### config.mk
export PLATFORM = ihp-sg13g2
export DESIGN_NAME = deser_align_ctrl
export DESIGN_NICKNAME = d
export VERILOG_FILES = /design/src/rtl/deser_align_ctrl.sv
export SDC_FILE = /design/constraint.sdc
export NUM_CORES = 1
export LEC_CHECK = 0
export BUFFER_PORTS_ARGS = -buffer_cell sg13g2_buf_1
export CAP_MARGIN = 10
export CORE_MARGIN = 22
export CORE_UTILIZATION = 36
export CTS_CLUSTER_SIZE = 8
export DETAILED_ROUTE_END_ITERATION = 10
export GPL_ROUTABILITY_DRIVEN = 0
export PLACE_DENSITY = 0.57
export SLEW_MARGIN = 20
export SYNTH_ARGS = -nofsm -noshare
export SYNTH_HDL_FRONTEND = slang
export SYNTH_SLANG_ARGS = --single-unit
export TNS_END_PERCENT = 100
### constraint.sdc
create_clock -name clk -period 1.27 [get_ports clk]
set_input_delay 0.3175 -clock clk [delete_from_list [all_inputs] [get_ports clk]]
set_output_delay 0.3175 -clock clk [all_outputs]
set_load 0.005 [all_outputs]
### src/rtl/deser_align_ctrl.sv
// deser_align_ctrl: word-alignment controller for a serial deserializer.
// Watches the parallel word for a known training pattern, issues bitslip
// pulses until it is found, confirms it over LOCK_CNT consecutive valid
// words, and drops lock after LOSS_CNT consecutive bad words.
// Optional feature macro: DESER_ALIGN_STATS_EN adds the slip_cnt and
// relock_cnt statistics outputs.
module deser_align_ctrl #(
  parameter int                DATA_W     = 8,
  parameter logic [DATA_W-1:0] TRAIN_PAT  = 8'h5C,
  parameter int                SETTLE_CYC = 4,
  parameter int                LOCK_CNT   = 16,
  parameter int                LOSS_CNT   = 4
) (
  input  logic              clk,
  input  logic              reset,
  input  logic              start,
  input  logic [DATA_W-1:0] data_in,
  input  logic              data_vld,
  output logic              bitslip,
  output logic              locked,
  output logic              align_err,
  output logic              busy
`ifdef DESER_ALIGN_STATS_EN
  ,
  output logic [3:0]        slip_cnt,
  output logic [7:0]        relock_cnt
`endif
);

  // Counter widths: each holds 0..max, so clog2(max+1) bits.
  localparam int SW = (DATA_W > 1) ? $clog2(DATA_W) : 1;
  localparam int MW = $clog2(LOCK_CNT + 1);
  localparam int LW = $clog2(LOSS_CNT + 1);
  localparam int TW = $clog2(SETTLE_CYC + 1);

  localparam logic [SW-1:0] SLIP_LAST   = SW'(DATA_W - 1);
  localparam logic [MW-1:0] MATCH_LAST  = MW'(LOCK_CNT - 1);
  localparam logic [MW-1:0] MATCH_MAX   = MW'(LOCK_CNT);
  localparam logic [LW-1:0] LOSS_LAST   = LW'(LOSS_CNT - 1);
  localparam logic [TW-1:0] SETTLE_LAST = TW'(SETTLE_CYC - 1);

  localparam logic [SW-1:0] S_ONE = SW'(1);
  localparam logic [MW-1:0] M_ONE = MW'(1);
  localparam logic [LW-1:0] L_ONE = LW'(1);
  localparam logic [TW-1:0] T_ONE = TW'(1);

  typedef enum logic [2:0] {
    IDLE   = 3'd0,
    CHECK  = 3'd1,
    SLIP   = 3'd2,
    SETTLE = 3'd3,
    VERIFY = 3'd4,
    LOCKED = 3'd5,
    FAIL   = 3'd6
  } state_t;

  state_t state, state_nxt;

  logic [SW-1:0] slip_count;
  logic [MW-1:0] match_count;
  logic [LW-1:0] loss_count;
  logic [TW-1:0] settle_count;

  // Only valid words can match or mismatch; invalid cycles are neutral.
  logic hit, miss;
  assign hit  = data_vld && (data_in == TRAIN_PAT);
  assign miss = data_vld && (data_in != TRAIN_PAT);

  // Out of slip budget: a miss now means no alignment exists.
  logic slips_left;
  assign slips_left = (slip_count < SLIP_LAST);

  // State register.
  always_ff @(posedge clk) begin
    if (!reset) state <= IDLE;
    else        state <= state_nxt;
  end

  // Next-state decode.
  always_comb begin
    state_nxt = state;
    unique case (state)
      IDLE:   if (start) state_nxt = CHECK;
      CHECK: begin
        if (hit)       state_nxt = (LOCK_CNT <= 1) ? LOCKED : VERIFY;
        else if (miss) state_nxt = slips_left ? SLIP : FAIL;
      end
      SLIP:   state_nxt = SETTLE;
      SETTLE: if (settle_count >= SETTLE_LAST) state_nxt = CHECK;
      VERIFY: begin
        if (hit && match_count >= MATCH_LAST) state_nxt = LOCKED;
        else if (miss)                        state_nxt = slips_left ? SLIP : FAIL;
      end
      LOCKED: if (miss && loss_count >= LOSS_LAST) state_nxt = CHECK;
      FAIL:   if (start) state_nxt = CHECK;
      default: state_nxt = IDLE;
    endcase
  end

  // Outputs are pure state decodes, so reset forces them low immediately
  // and bitslip can never outlive the single SLIP cycle.
  always_comb begin
    bitslip   = (state == SLIP);
    locked    = (state == LOCKED);
    align_err = (state == FAIL);
    busy      = !((state == IDLE) || (state == LOCKED) || (state == FAIL));
  end

  // Alignment counters; all saturate and only move on valid words,
  // except the settle timer and the slip increment.
  always_ff @(posedge clk) begin
    if (!reset) begin
      slip_count   <= '0;
      match_count  <= '0;
      loss_count   <= '0;
      settle_count <= '0;
    end else begin
      unique case (state)
        IDLE, FAIL: begin
          if (start) begin
            slip_count  <= '0;
            match_count <= '0;
            loss_count  <= '0;
          end
        end
        CHECK: begin
          if (hit)       match_count <= M_ONE;
          else if (miss) match_count <= '0;
        end
        SLIP: begin
          if (slip_count != SLIP_LAST) slip_count <= slip_count + S_ONE;
          settle_count <= '0;
        end
        SETTLE: begin
          if (settle_count < SETTLE_LAST) settle_count <= settle_count + T_ONE;
        end
        VERIFY: begin
          if (hit) begin
            if (match_count != MATCH_MAX) match_count <= match_count + M_ONE;
          end else if (miss) begin
            match_count <= '0;
          end
        end
        LOCKED: begin
          if (hit) begin
            loss_count <= '0;
          end else if (miss) begin
            if (loss_count >= LOSS_LAST) begin
              // Lock lost: restart the search from scratch.
              loss_count  <= '0;
              slip_count  <= '0;
              match_count <= '0;
            end else begin
              loss_count <= loss_count + L_ONE;
            end
          end
        end
        default: ;
      endcase
    end
  end

`ifdef DESER_ALIGN_STATS_EN
  logic [3:0] slip_stat;
  logic [7:0] relock_stat;

  // Snapshot the slips used on entry to LOCKED; relocks count lock losses.
  always_ff @(posedge clk) begin
    if (!reset) begin
      slip_stat   <= '0;
      relock_stat <= '0;
    end else begin
      if (state_nxt == LOCKED && state != LOCKED) slip_stat <= 4'(slip_count);
      if (state == LOCKED && state_nxt == CHECK && relock_stat != 8'hFF)
        relock_stat <= relock_stat + 8'd1;
    end
  end

  assign slip_cnt   = slip_stat;
  assign relock_cnt = relock_stat;
`endif

endmodule

==> impl_summary.log, run 1 <==
INFO  metric detailed_place_hpwl = about 3.0 mm
INFO  metric clock-root-buffer = sg13g2_buf_4
INFO  metric grt_antenna_before_repair = 0
INFO  metric crit_path_start_kind = flip-flop
INFO  metric floorplan.die.height = 118 um
INFO  metric worst-endpoint-required = 0.95 ns
INFO  metric min_period = 1.20 ns
INFO  metric crit_slowest_cell = sg13g2_dfrbpq_1
INFO  metric postLayoutCoreUtil = 0.438
INFO  metric cp_common_cell = sg13g2_buf_1
INFO  metric cellLeakagePower = 190 nW
INFO  metric clk_pin_slew_worst_paths = 0.03 ns
INFO  metric detailroute.via_count = 1093
INFO  metric synth_largest_area_cell = sg13g2_dfrbpq_1
INFO  metric pin_count = 16
INFO  metric power_density = 515 mW/mm^2
INFO  metric pin_count_of_the_biggest_net_entering_global_routing = 9
INFO  metric worstReg2RegStart = state[2]
INFO  metric die_x = 118 um
INFO  metric timing_worst_slew_pin_value = 0.230 ns
INFO  metric synth_seq_area_share = 0.399
INFO  metric design.final.nets = 198
INFO  metric via_count_of_the_first_global_routing_pass = 1066
INFO  metric detail_route.first_pass.iterations = 4
INFO  metric drt_wl_total = 3.75 mm
INFO  metric grt_first_pass_wirelength = 6.14 mm
INFO  metric cts_made_buffers = 5
INFO  metric max_cap_violations = 0
INFO  metric ir_worst_vdd = roughly 2.9 mV
INFO  metric clock_sinks = 16
INFO  metric final_layout_size_suffix_gt1_frac = 0.0815
INFO  metric whs = 0.309 ns
INFO  metric critical-path-max-stage-delay = around 0.19 ns
INFO  metric wire_per_inst = 20.4 um
INFO  metric floorplan.core_area = approximately 0.0053 mm^2
INFO  metric drt-initial-drc-count = 47
INFO  metric synth_top_area_share = 0.399
INFO  metric gr-total-overflow = 0
INFO  metric max_transition_viols_final = 0
INFO  metric cts_tree = done
INFO  metric placement_rows = 19
INFO  metric synth_ff_type = sg13g2_dfrbpq_1
INFO  metric cts_hold_buf = 0
INFO  metric regToRegSetupSlack = 0.12 ns
INFO  metric fin_worst_skew = about 0.0058 ns
INFO  metric dpl.cell_count = roughly 180
INFO  metric grt_util_all_layers = 0.0400
INFO  metric holdPathEnd = settle_count[2]
INFO  metric drc = 0
INFO  metric finalHoldViolations = 0
INFO  metric fin_crit_sh = 0.942
INFO  metric setup_violations = 0
INFO  metric instances_no_fill = 184
INFO  metric drtAntennaViolNets = 0
INFO  metric well_tap_count = 0
INFO  metric hold-path-cell-count = 1
INFO  metric number_of_max_fanout_violations_in_the_final_report = 0
INFO  metric synth_top_cells_by_count = sg13g2_a21oi_1 (17), sg13g2_dfrbpq_1 (16), sg13g2_inv_1 (12), sg13g2_nor3_1 (10)
INFO  metric synth.most_common_cell = sg13g2_a21oi_1
INFO  metric end_kind = primary output
INFO  metric ys_ff_latch = 16
INFO  metric antennaDiodeCount = 0
INFO  metric worstSkewPairLatency = 0.19 ns
INFO  metric timing.setup.critical_path_class = reg2out
INFO  metric list_of_cells_traversed_by_the_critical_path = buf_1 > xor2_1 > a21oi_2 > buf_1
INFO  metric htree_levels = 2
INFO  metric post_synth_main_area_contributors = sg13g2_dfrbpq_1 (40%), sg13g2_a21oi_1 (7.8%), sg13g2_nor3_1 (4.6%), sg13g2_nand2b_1 (4.2%), sg13g2_nand3_1 (4.2%)
INFO  metric syn_inst = 141
INFO  metric synthesis.yosys.warnings = 1
INFO  metric critPathMaxFanout = 7
INFO  metric synth.cell_area = a little under 0.002 mm^2
INFO  metric r2r-end = match_count[3]
INFO  metric achievable-frequency = 835 MHz
INFO  metric timing.slew.headroom = 0.908
INFO  metric grt_setup_unrepaired = no
INFO  metric worst_hold_launch = settle_count[2]
INFO  metric type_of_the_tightest_min_delay_check = reg2reg
INFO  metric die_area = 0.0139 mm^2
INFO  metric drt-vias-per-instance = 5.94
INFO  metric layout-area-overhead-vs-synth = 17.5%
INFO  metric clock_tree.buffer_depth = 2
INFO  metric floorplan.initialDensity = 0.373
INFO  metric synth.lib_cells_used.distinct = 29
INFO  metric outcome = finished, final reports clean
INFO  metric reg2regPathDepth = 5
INFO  metric post_synth.cell_area_avg = 13.9 um^2
INFO  metric timing.critical_path.arrival = 0.88 ns
INFO  metric port-buffer-count = 15
-- flip-flops by register name (all words and copies together) (netlist names) --
name and flops:
match_count 5, state 3, slip_count 3, loss_count 2, settle_count 3
-- repair_timing --
action                     4_1_cts  5_1_grt
setup buffers                    0        1
gates resized for setup          1        3
cloned                           0        0
setup endpoints to repair        1        5
-- cell usage in the layout (no fill, tap or decap), types with 4 or more instances in the layout --
cell	synthesis	final
sg13g2_or2_1	5	5
sg13g2_tiehi	1	16
sg13g2_inv_1	12	12
sg13g2_o21ai_1	9	9
sg13g2_nor2_1	4	4
sg13g2_a21oi_1	17	16
sg13g2_a221oi_1	5	5
sg13g2_nor4_1	4	4
sg13g2_nor2b_1	6	5
sg13g2_buf_4	1	5
sg13g2_nor3_1	10	10
sg13g2_and2_1	4	4
sg13g2_nand2_1	9	9
sg13g2_dfrbpq_1	16	15
sg13g2_buf_1	1	25
sg13g2_nand2b_1	9	8
sg13g2_nand3_1	9	9
-- metrics by stage --
step           area (um^2)  setup WS, ns  power [mW]  setup TNS, ns
4_1_cts               2290        0.0242        1.19              0
6_report              2310        0.0731        1.19              0
3_5_place_dp          2210       -0.0216       0.919        -0.0497
3_3_place_gp          2210       -0.0148       0.917        -0.0298
2_1_floorplan         2070        0.0448       0.868              0
5_1_grt               2310       0.00441        1.25              0
-- power by group --
group	internal [mW]	switching, mW	total [mW]
combinational	0.0821	0.115	0.197
sequential	0.712	0.0164	0.728
clock	0.144	0.118	0.263
-- cells by family (layout without fill, tap and decap cells) --
logic type,Yosys count,in the layout,share of synthesized area
AOI/OAI and AO/OA,35,35,0.181
xor gates and xnor gates,2,2,0.0148
buffers and inverters,17,45,0.0656
DFF,16,16,0.399
other,1,16,0.00369
and+or+nand+nor,70,70,0.336
-- area by class of cell --
type                            instances  area [um^2]
Clock buffer                            5         72.6
Fill cell                             339         2970
Inverter                               12         65.3
Multi-Input combinational cell        107         1060
Sequential cell                        16          786
Tie cell                               16          116
Timing Repair Buffer                   28          209
-- critical path, delay by kind of cell (launching register included) --
| kind | cells | cell delay [ns] |
|---|---|---|
| buffers and inverters | 2 | 0.24 |
| flip-flops | 1 | 0.19 |
| AO/OA/AOI/OAI | 1 | 0.10 |
| XOR/XNOR | 1 | 0.17 |
-- how the worst max path moves through the flow --
stage                           from              to  slack [ns]  depth (start not counted)
after detailed placement  data_in[7]  match_count[1]       -0.02                          7
after CTS                   state[1]            busy        0.02                          4
after global routing        state[0]            busy       0.004                          4
final                       state[0]            busy        0.07                          4
after global placement    data_in[7]  match_count[2]       -0.01                          7
after floorplan           data_in[7]  match_count[3]        0.04                          5
-- routing by layer --
layer   wire, um  track usage  vias up
Metal2      2030        0.103      482
Metal5         0            0        -
Metal4       120            0        0
Metal3      1600       0.0620       28
Metal1         -            -      583
Note: power is estimated with default switching activity, not from simulation.
==> run 2: changes to the inputs <==
--- a/config.mk
+++ b/config.mk
@@ -9,6 +9,7 @@
 export CAP_MARGIN = 10
 export CORE_MARGIN = 22
 export CORE_UTILIZATION = 36
+export CTS_CLUSTER_DIAMETER = 50
 export CTS_CLUSTER_SIZE = 8
 export DETAILED_ROUTE_END_ITERATION = 10
 export GPL_ROUTABILITY_DRIVEN = 0
==> constraint.sdc (replaced) <==
create_clock -name clk -period 1.27 [get_ports clk]
set_input_delay 0 -clock clk [delete_from_list [all_inputs] [get_ports clk]]
set_output_delay 0 -clock clk [all_outputs]
set_load 0.005 [all_outputs]
==> run 2 against run 1 <==
  * Via count is 1.9% lower
  * Clock skew is 0.0033 ns lower
  * Hold slack worse by 0.22 ns
  * Sequential share of layout area is 0.22 points higher
  * Clock power hardly changed
  * Core utilization is 0.38 points lower
  * Clock-buffer cell count stayed put
  * Combinational power is 5% lower
  * Largest power group unchanged
==> impl_summary.log, run 2 (synthesis gave the netlist of run 1 again) <==
INFO  metric worstSkewPairLatency = between 0.15 and 0.2 ns
INFO  metric crit_path_start_kind = flip-flop
INFO  metric drc = 0
INFO  metric min_period = 1.19 ns
INFO  metric die_x = roughly 120 um
INFO  metric design.final.nets = between 150 and 200
INFO  metric max_flop_register = match_count
INFO  metric cts_tree = done
INFO  metric achievable-frequency = 838 MHz
INFO  metric ir_worst_vdd = 3.44 mV
INFO  metric grt_first_pass_wirelength = between 6 and 7 mm
INFO  metric timing.setup.critical_path_class = reg2reg
INFO  metric list_of_cells_traversed_by_the_critical_path = buf_1 > xor2_1 > a21oi_1 > nor3_1 > nand3b_1 > a21oi_1
INFO  metric cellLeakagePower = 189 nW
INFO  metric max_cap_violations = 0
INFO  metric max_transition_viols_final = 0
INFO  metric die_area = 0.0139 mm^2
INFO  metric grt_setup_unrepaired = yes
INFO  metric critPathMaxFanout = 6
INFO  metric worst-endpoint-required = 1.33 ns
INFO  metric wire_per_inst = roughly 21 um
INFO  metric end_kind = flip-flop
INFO  metric pin_count = 16
INFO  metric clock-root-buffer = sg13g2_buf_4
INFO  metric port-buffer-count = 15
INFO  metric detailroute.via_count = 1072
INFO  metric drt_wl_total = 3.86 mm
INFO  metric instance_area_at_placement = between 0.002 and 0.0025 mm^2
INFO  metric via_count_of_the_first_global_routing_pass = approximately 1100
INFO  metric whs = 0.0925 ns
INFO  metric timing.slew.headroom = 0.897
INFO  metric timing.critical_path.arrival = approximately 1.3 ns
INFO  metric placement_rows = 19
INFO  metric type_of_the_tightest_min_delay_check = in2reg
INFO  metric fin_worst_skew = 0.00254 ns
INFO  metric floorplan.die.height = 118 um
INFO  metric cts_made_buffers = 5
INFO  metric antennaDiodeCount = 0
INFO  metric power.total = 1.18 mW
INFO  metric power_density = 515 mW/mm^2
INFO  metric number_of_flip_flops_in_the_largest_register = 5
INFO  metric postLayoutCoreUtil = 0.434
INFO  metric well_tap_count = 0
INFO  metric layout-area-overhead-vs-synth = 16.4%
INFO  metric detailed_place_hpwl = 3.08 mm
INFO  metric setup_slack_of_the_critical_path_after_layout = 0.0764 ns
INFO  metric final_cell_area = 0.00229 mm^2
INFO  metric drtAntennaViolNets = 0
INFO  metric postCtsSetupRepairBufs = 0
INFO  metric gr-total-overflow = 0
INFO  metric outcome = finished, final reports clean
INFO  metric clk_pin_slew_worst_paths = about 0.040 ns
INFO  metric critical-path-max-stage-delay = 0.22 ns
INFO  metric detail_route.first_pass.iterations = 6
INFO  metric timing_worst_slew_pin_value = ~0.26 ns
INFO  metric post_cts_resize_count = 0
INFO  metric floorplan.initialDensity = 0.373
INFO  metric floorplan.core_area = approximately 0.0053 mm^2
INFO  metric final_layout_size_suffix_gt1_frac = 0.0495
INFO  metric grt_antenna_before_repair = 0
INFO  metric htree_levels = 2
INFO  metric crit_slowest_cell = sg13g2_dfrbpq_1
INFO  metric pin_count_of_the_biggest_net_entering_global_routing = 9
INFO  metric drt-vias-per-instance = just under 6
INFO  metric finalHoldViolations = 0
INFO  metric most-common-layout-cells = sg13g2_buf_1 (25), sg13g2_a21oi_1 (17), sg13g2_dfrbpq_1 (16), sg13g2_tiehi (16), sg13g2_inv_1 (12)
INFO  metric setup_violations = 0
INFO  metric clock_tree.buffer_depth = 2
INFO  metric clock_sinks = 16
INFO  metric cp_common_cell = sg13g2_a21oi_1
INFO  metric grt_util_all_layers = 0.0410
INFO  metric placement.setup.worst_slack = 0.101 ns
INFO  metric cts_hold_buf = 0
INFO  metric fin_crit_sh = 0.940
INFO  metric number_of_max_fanout_violations_in_the_final_report = 0
INFO  metric most_common_library_cell_in_the_layout_ignoring_fill_and_taps = sg13g2_buf_1
INFO  metric drt-initial-drc-count = 58
## run 2: metal layers
metal	vias to the layer above	GRT usage	wire [um]
Metal1	579	-	-
Metal2	467	0.113	2230
Metal3	23	0.0584	1530
Metal4	3	0	92
Metal5	-	0	7
## run 2: critical path: cells and delay by family (launching register included)
family / cells / cell delay [ns]
and+or+nand+nor: 2 / 0.31
DFF: 1 / 0.22
AOI/OAI and AO/OA: 2 / 0.21
buffers and inverters: 1 / 0.16
xor gates and xnor gates: 1 / 0.16
## run 2: power by group
part / switching, mW / internal, mW
clock network: 0.117 / 0.144
registers: 0.0191 / 0.711
logic: 0.107 / 0.0805
total: 0.242 / 0.935
## run 2: final timing paths
| path | from | endpoint | slack, ns | cells after the start |
|---|---|---|---|---|
| max | state[1] | loss_count[0] | 0.08 | 6 |
| min | reset | slip_count[0] | 0.09 | 3 |
| max reg2reg | state[1] | loss_count[0] | 0.08 | 6 |
| min reg2reg | settle_count[1] | settle_count[1] | 0.30 | 2 |
## run 2: through the flow
stage	cells	TNS (ns)
after floorplan	156	0
after global placement	177	0
after detailed placement	177	0
after CTS	182	0
after global routing	182	-0.0335
final	182	0
## run 2: layout make-up
cell class,count,area [um^2]
Multi-Input combinational cell,107,1050
Fill cell,354,2990
Timing Repair Buffer,26,205
Tie cell,16,116
Inverter,12,65.3
Sequential cell,16,784
Clock buffer,5,72.6
==> run 3: changes to the inputs <==
--- a/config.mk
+++ b/config.mk
@@ -14,6 +14,7 @@
 export DETAILED_ROUTE_END_ITERATION = 10
 export GPL_ROUTABILITY_DRIVEN = 0
 export PLACE_DENSITY = 0.57
+export RECOVER_POWER = 100
 export SLEW_MARGIN = 20
 export SYNTH_ARGS = -nofsm -noshare
 export SYNTH_HDL_FRONTEND = slang
==> run 3 against run 2 <==
  * Design area is 0.16% lower
  * Sequential power hardly changed
  * Non-clock buffer count stayed put
  * Clock-buffer cell count stayed put
  * First-iteration DRC count is 1.7% higher
  * Global-route usage stayed put
  * Wire length is 0.26% lower
  * Sequential share of layout area is 0.054 points higher
  * Critical path type unchanged
==> impl_summary.log, run 3 (synthesis gave the netlist of run 1 again) <==
INFO  metric clk_pin_slew_worst_paths = 0.04 ns
INFO  metric metal2_wl = 2.22 mm
INFO  metric cts_made_buffers = 5
INFO  metric cellLeakagePower = 189 nW
INFO  metric worst-endpoint-required = 1.31 ns
INFO  metric holdPathEnd = slip_count[0]
INFO  metric worstSkewPairLatency = 0.18 ns
INFO  metric die_x = 118 um
INFO  metric detailroute.via_count = 1068
INFO  metric dpl.cell_count = 177
INFO  metric critPathMaxFanout = 7
INFO  metric metal4RoutedLength = 80 um
INFO  metric via_count_of_the_first_global_routing_pass = 1068
INFO  metric grt_setup_unrepaired = yes
INFO  metric floorplan.core_area = between 0.005 and 0.006 mm^2
INFO  metric drtAntennaViolNets = 0
INFO  metric power_density = 516 mW/mm^2
INFO  metric hold-path-cell-count = 3
INFO  metric metal3_length = 1.55 mm
INFO  metric clock_tree.buffer_depth = 2
INFO  metric timing_worst_slew_pin_value = 0.257 ns
INFO  metric port-buffer-count = 15
INFO  metric worst_hold_launch = reset
INFO  metric instances_no_fill = 182
INFO  metric wire_per_inst = around 21 um
INFO  metric timing.setup.critical_path_class = reg2reg
INFO  metric ir_worst_vdd = 3.45 mV
INFO  metric number_of_flip_flops_in_the_largest_register = 5
INFO  metric drc = 0
INFO  metric post_cts_resize_count = 0
INFO  metric floorplan.initialDensity = 0.373
INFO  metric max_cap_violations = 0
INFO  metric end_kind = flip-flop
INFO  metric well_tap_count = 0
INFO  metric crit_path_start_kind = flip-flop
INFO  metric clock-root-buffer = sg13g2_buf_4
INFO  metric pin_count_of_the_biggest_net_entering_global_routing = 9
INFO  metric r2r-end = match_count[3]
INFO  metric max_transition_viols_final = 0
INFO  metric drt-vias-per-instance = 5.87
INFO  metric seqCellArea = a little under 800 um^2
INFO  metric drt-initial-drc-count = 59
INFO  metric timing.slew.headroom = 0.897
INFO  metric gr-total-overflow = 0
INFO  metric outcome = finished, final reports clean
INFO  metric detailed_place_hpwl = about 3.1 mm
INFO  metric fin_worst_skew = 0.00249 ns
INFO  metric fin_crit_sh = 0.946
INFO  metric cts_hold_buf = 0
INFO  metric pin_count = 16
INFO  metric min_period = about 1.2 ns
INFO  metric drt_wl_total = 3.85 mm
INFO  metric regToRegSetupSlack = 0.07 ns
INFO  metric htree_levels = 2
INFO  metric cts_tree = done
INFO  metric most-common-layout-cells = sg13g2_buf_1 (25), sg13g2_a21oi_1 (17), sg13g2_dfrbpq_1 (16), sg13g2_tiehi (16), sg13g2_inv_1 (12)
INFO  metric max_flop_register = match_count
INFO  metric antennaDiodeCount = 0
INFO  metric multiInputGateArea = 0.00104 mm^2
INFO  metric die_area = 0.0139 mm^2
INFO  metric final_layout_size_suffix_gt1_frac = 0.0440
INFO  metric grt_first_pass_wirelength = between 6 and 7 mm
INFO  metric placement_rows = 19
INFO  metric filler_cell_count = around 350
INFO  metric setup_violations = 0
INFO  metric achievable-frequency = roughly 830 MHz
INFO  metric reg2regPathDepth = 6
INFO  metric setup_tns = 0 ns
INFO  metric grt_util_all_layers = 0.0410
INFO  metric timing.critical_path.arrival = 1.24 ns
INFO  metric final_cell_area = 0.00228 mm^2
INFO  metric layout-area-overhead-vs-synth = 16.3%
INFO  metric most_common_library_cell_in_the_layout_ignoring_fill_and_taps = sg13g2_buf_1
INFO  metric detail_route.first_pass.iterations = 4
INFO  metric number_of_max_fanout_violations_in_the_final_report = 0
INFO  metric postCtsSetupRepairBufs = 0
INFO  metric clock_sinks = 16
INFO  metric floorplan.die.height = 118 um
INFO  metric type_of_the_tightest_min_delay_check = in2reg
INFO  metric instance_area_at_placement = 0.00222 mm^2
INFO  metric finalHoldViolations = 0
INFO  metric grt_antenna_before_repair = 0
INFO  metric design.final.nets = 196
INFO  metric worstReg2RegStart = state[0]
## run 3: worst max path at each step
stage / from / slack (ns) / cells past startpoint / end
2_1_floorplan: state[2] / 0.21 / 6 / match_count[3]
3_3_place_gp: state[1] / 0.16 / 6 / slip_count[1]
3_5_place_dp: state[1] / 0.10 / 6 / loss_count[0]
4_1_cts: state[1] / 0.08 / 6 / loss_count[0]
5_1_grt: state[1] / -0.03 / 6 / loss_count[0]
6_report: state[0] / 0.07 / 6 / match_count[3]
## run 3: stage by stage
step | hold slack [ns] | setup slack [ns] | util | power, mW
floorplan | 0.0871 | 0.207 | - | 0.868
global placement | 0.285 | 0.156 | 0.420 | 0.921
global route | 0.109 | -0.0335 | 0.433 | 1.24
CTS | 0.0928 | 0.0794 | 0.434 | 1.19
finish | 0.0921 | 0.0691 | 0.433 | 1.18
detailed placement | 0.288 | 0.101 | 0.420 | 0.923
## run 3: final cells by class
type	instances	share of cell area
multi-input combinational	107	0.456
timing repair buffer	26	0.0898
tie	16	0.0508
clock buffer	5	0.0318
sequential	16	0.343
inverter	12	0.0286
## run 3: report_power, final
part | switching (mW) | internal (mW)
Sequential | 0.0190 | 0.711
Clock | 0.117 | 0.144
Combinational | 0.107 | 0.0805
## run 3: worst max-delay path, cell delays in order, from the launching register on
cell             delay, ns
sg13g2_dfrbpq_1       0.23
sg13g2_nand2b_1       0.12
sg13g2_nand2b_1       0.10
sg13g2_nor2_1         0.22
sg13g2_buf_1          0.18
sg13g2_a21oi_1        0.08
sg13g2_a221oi_1       0.13
## run 3: routing by layer
metal | up-vias | part of all wire | global-route usage
Metal1 | 580 | - | -
Metal2 | 472 | 0.58 | 0.113
Metal3 | 16 | 0.40 | 0.0584
Metal4 | 0 | 0.021 | 0
Metal5 | - | 0 | 0
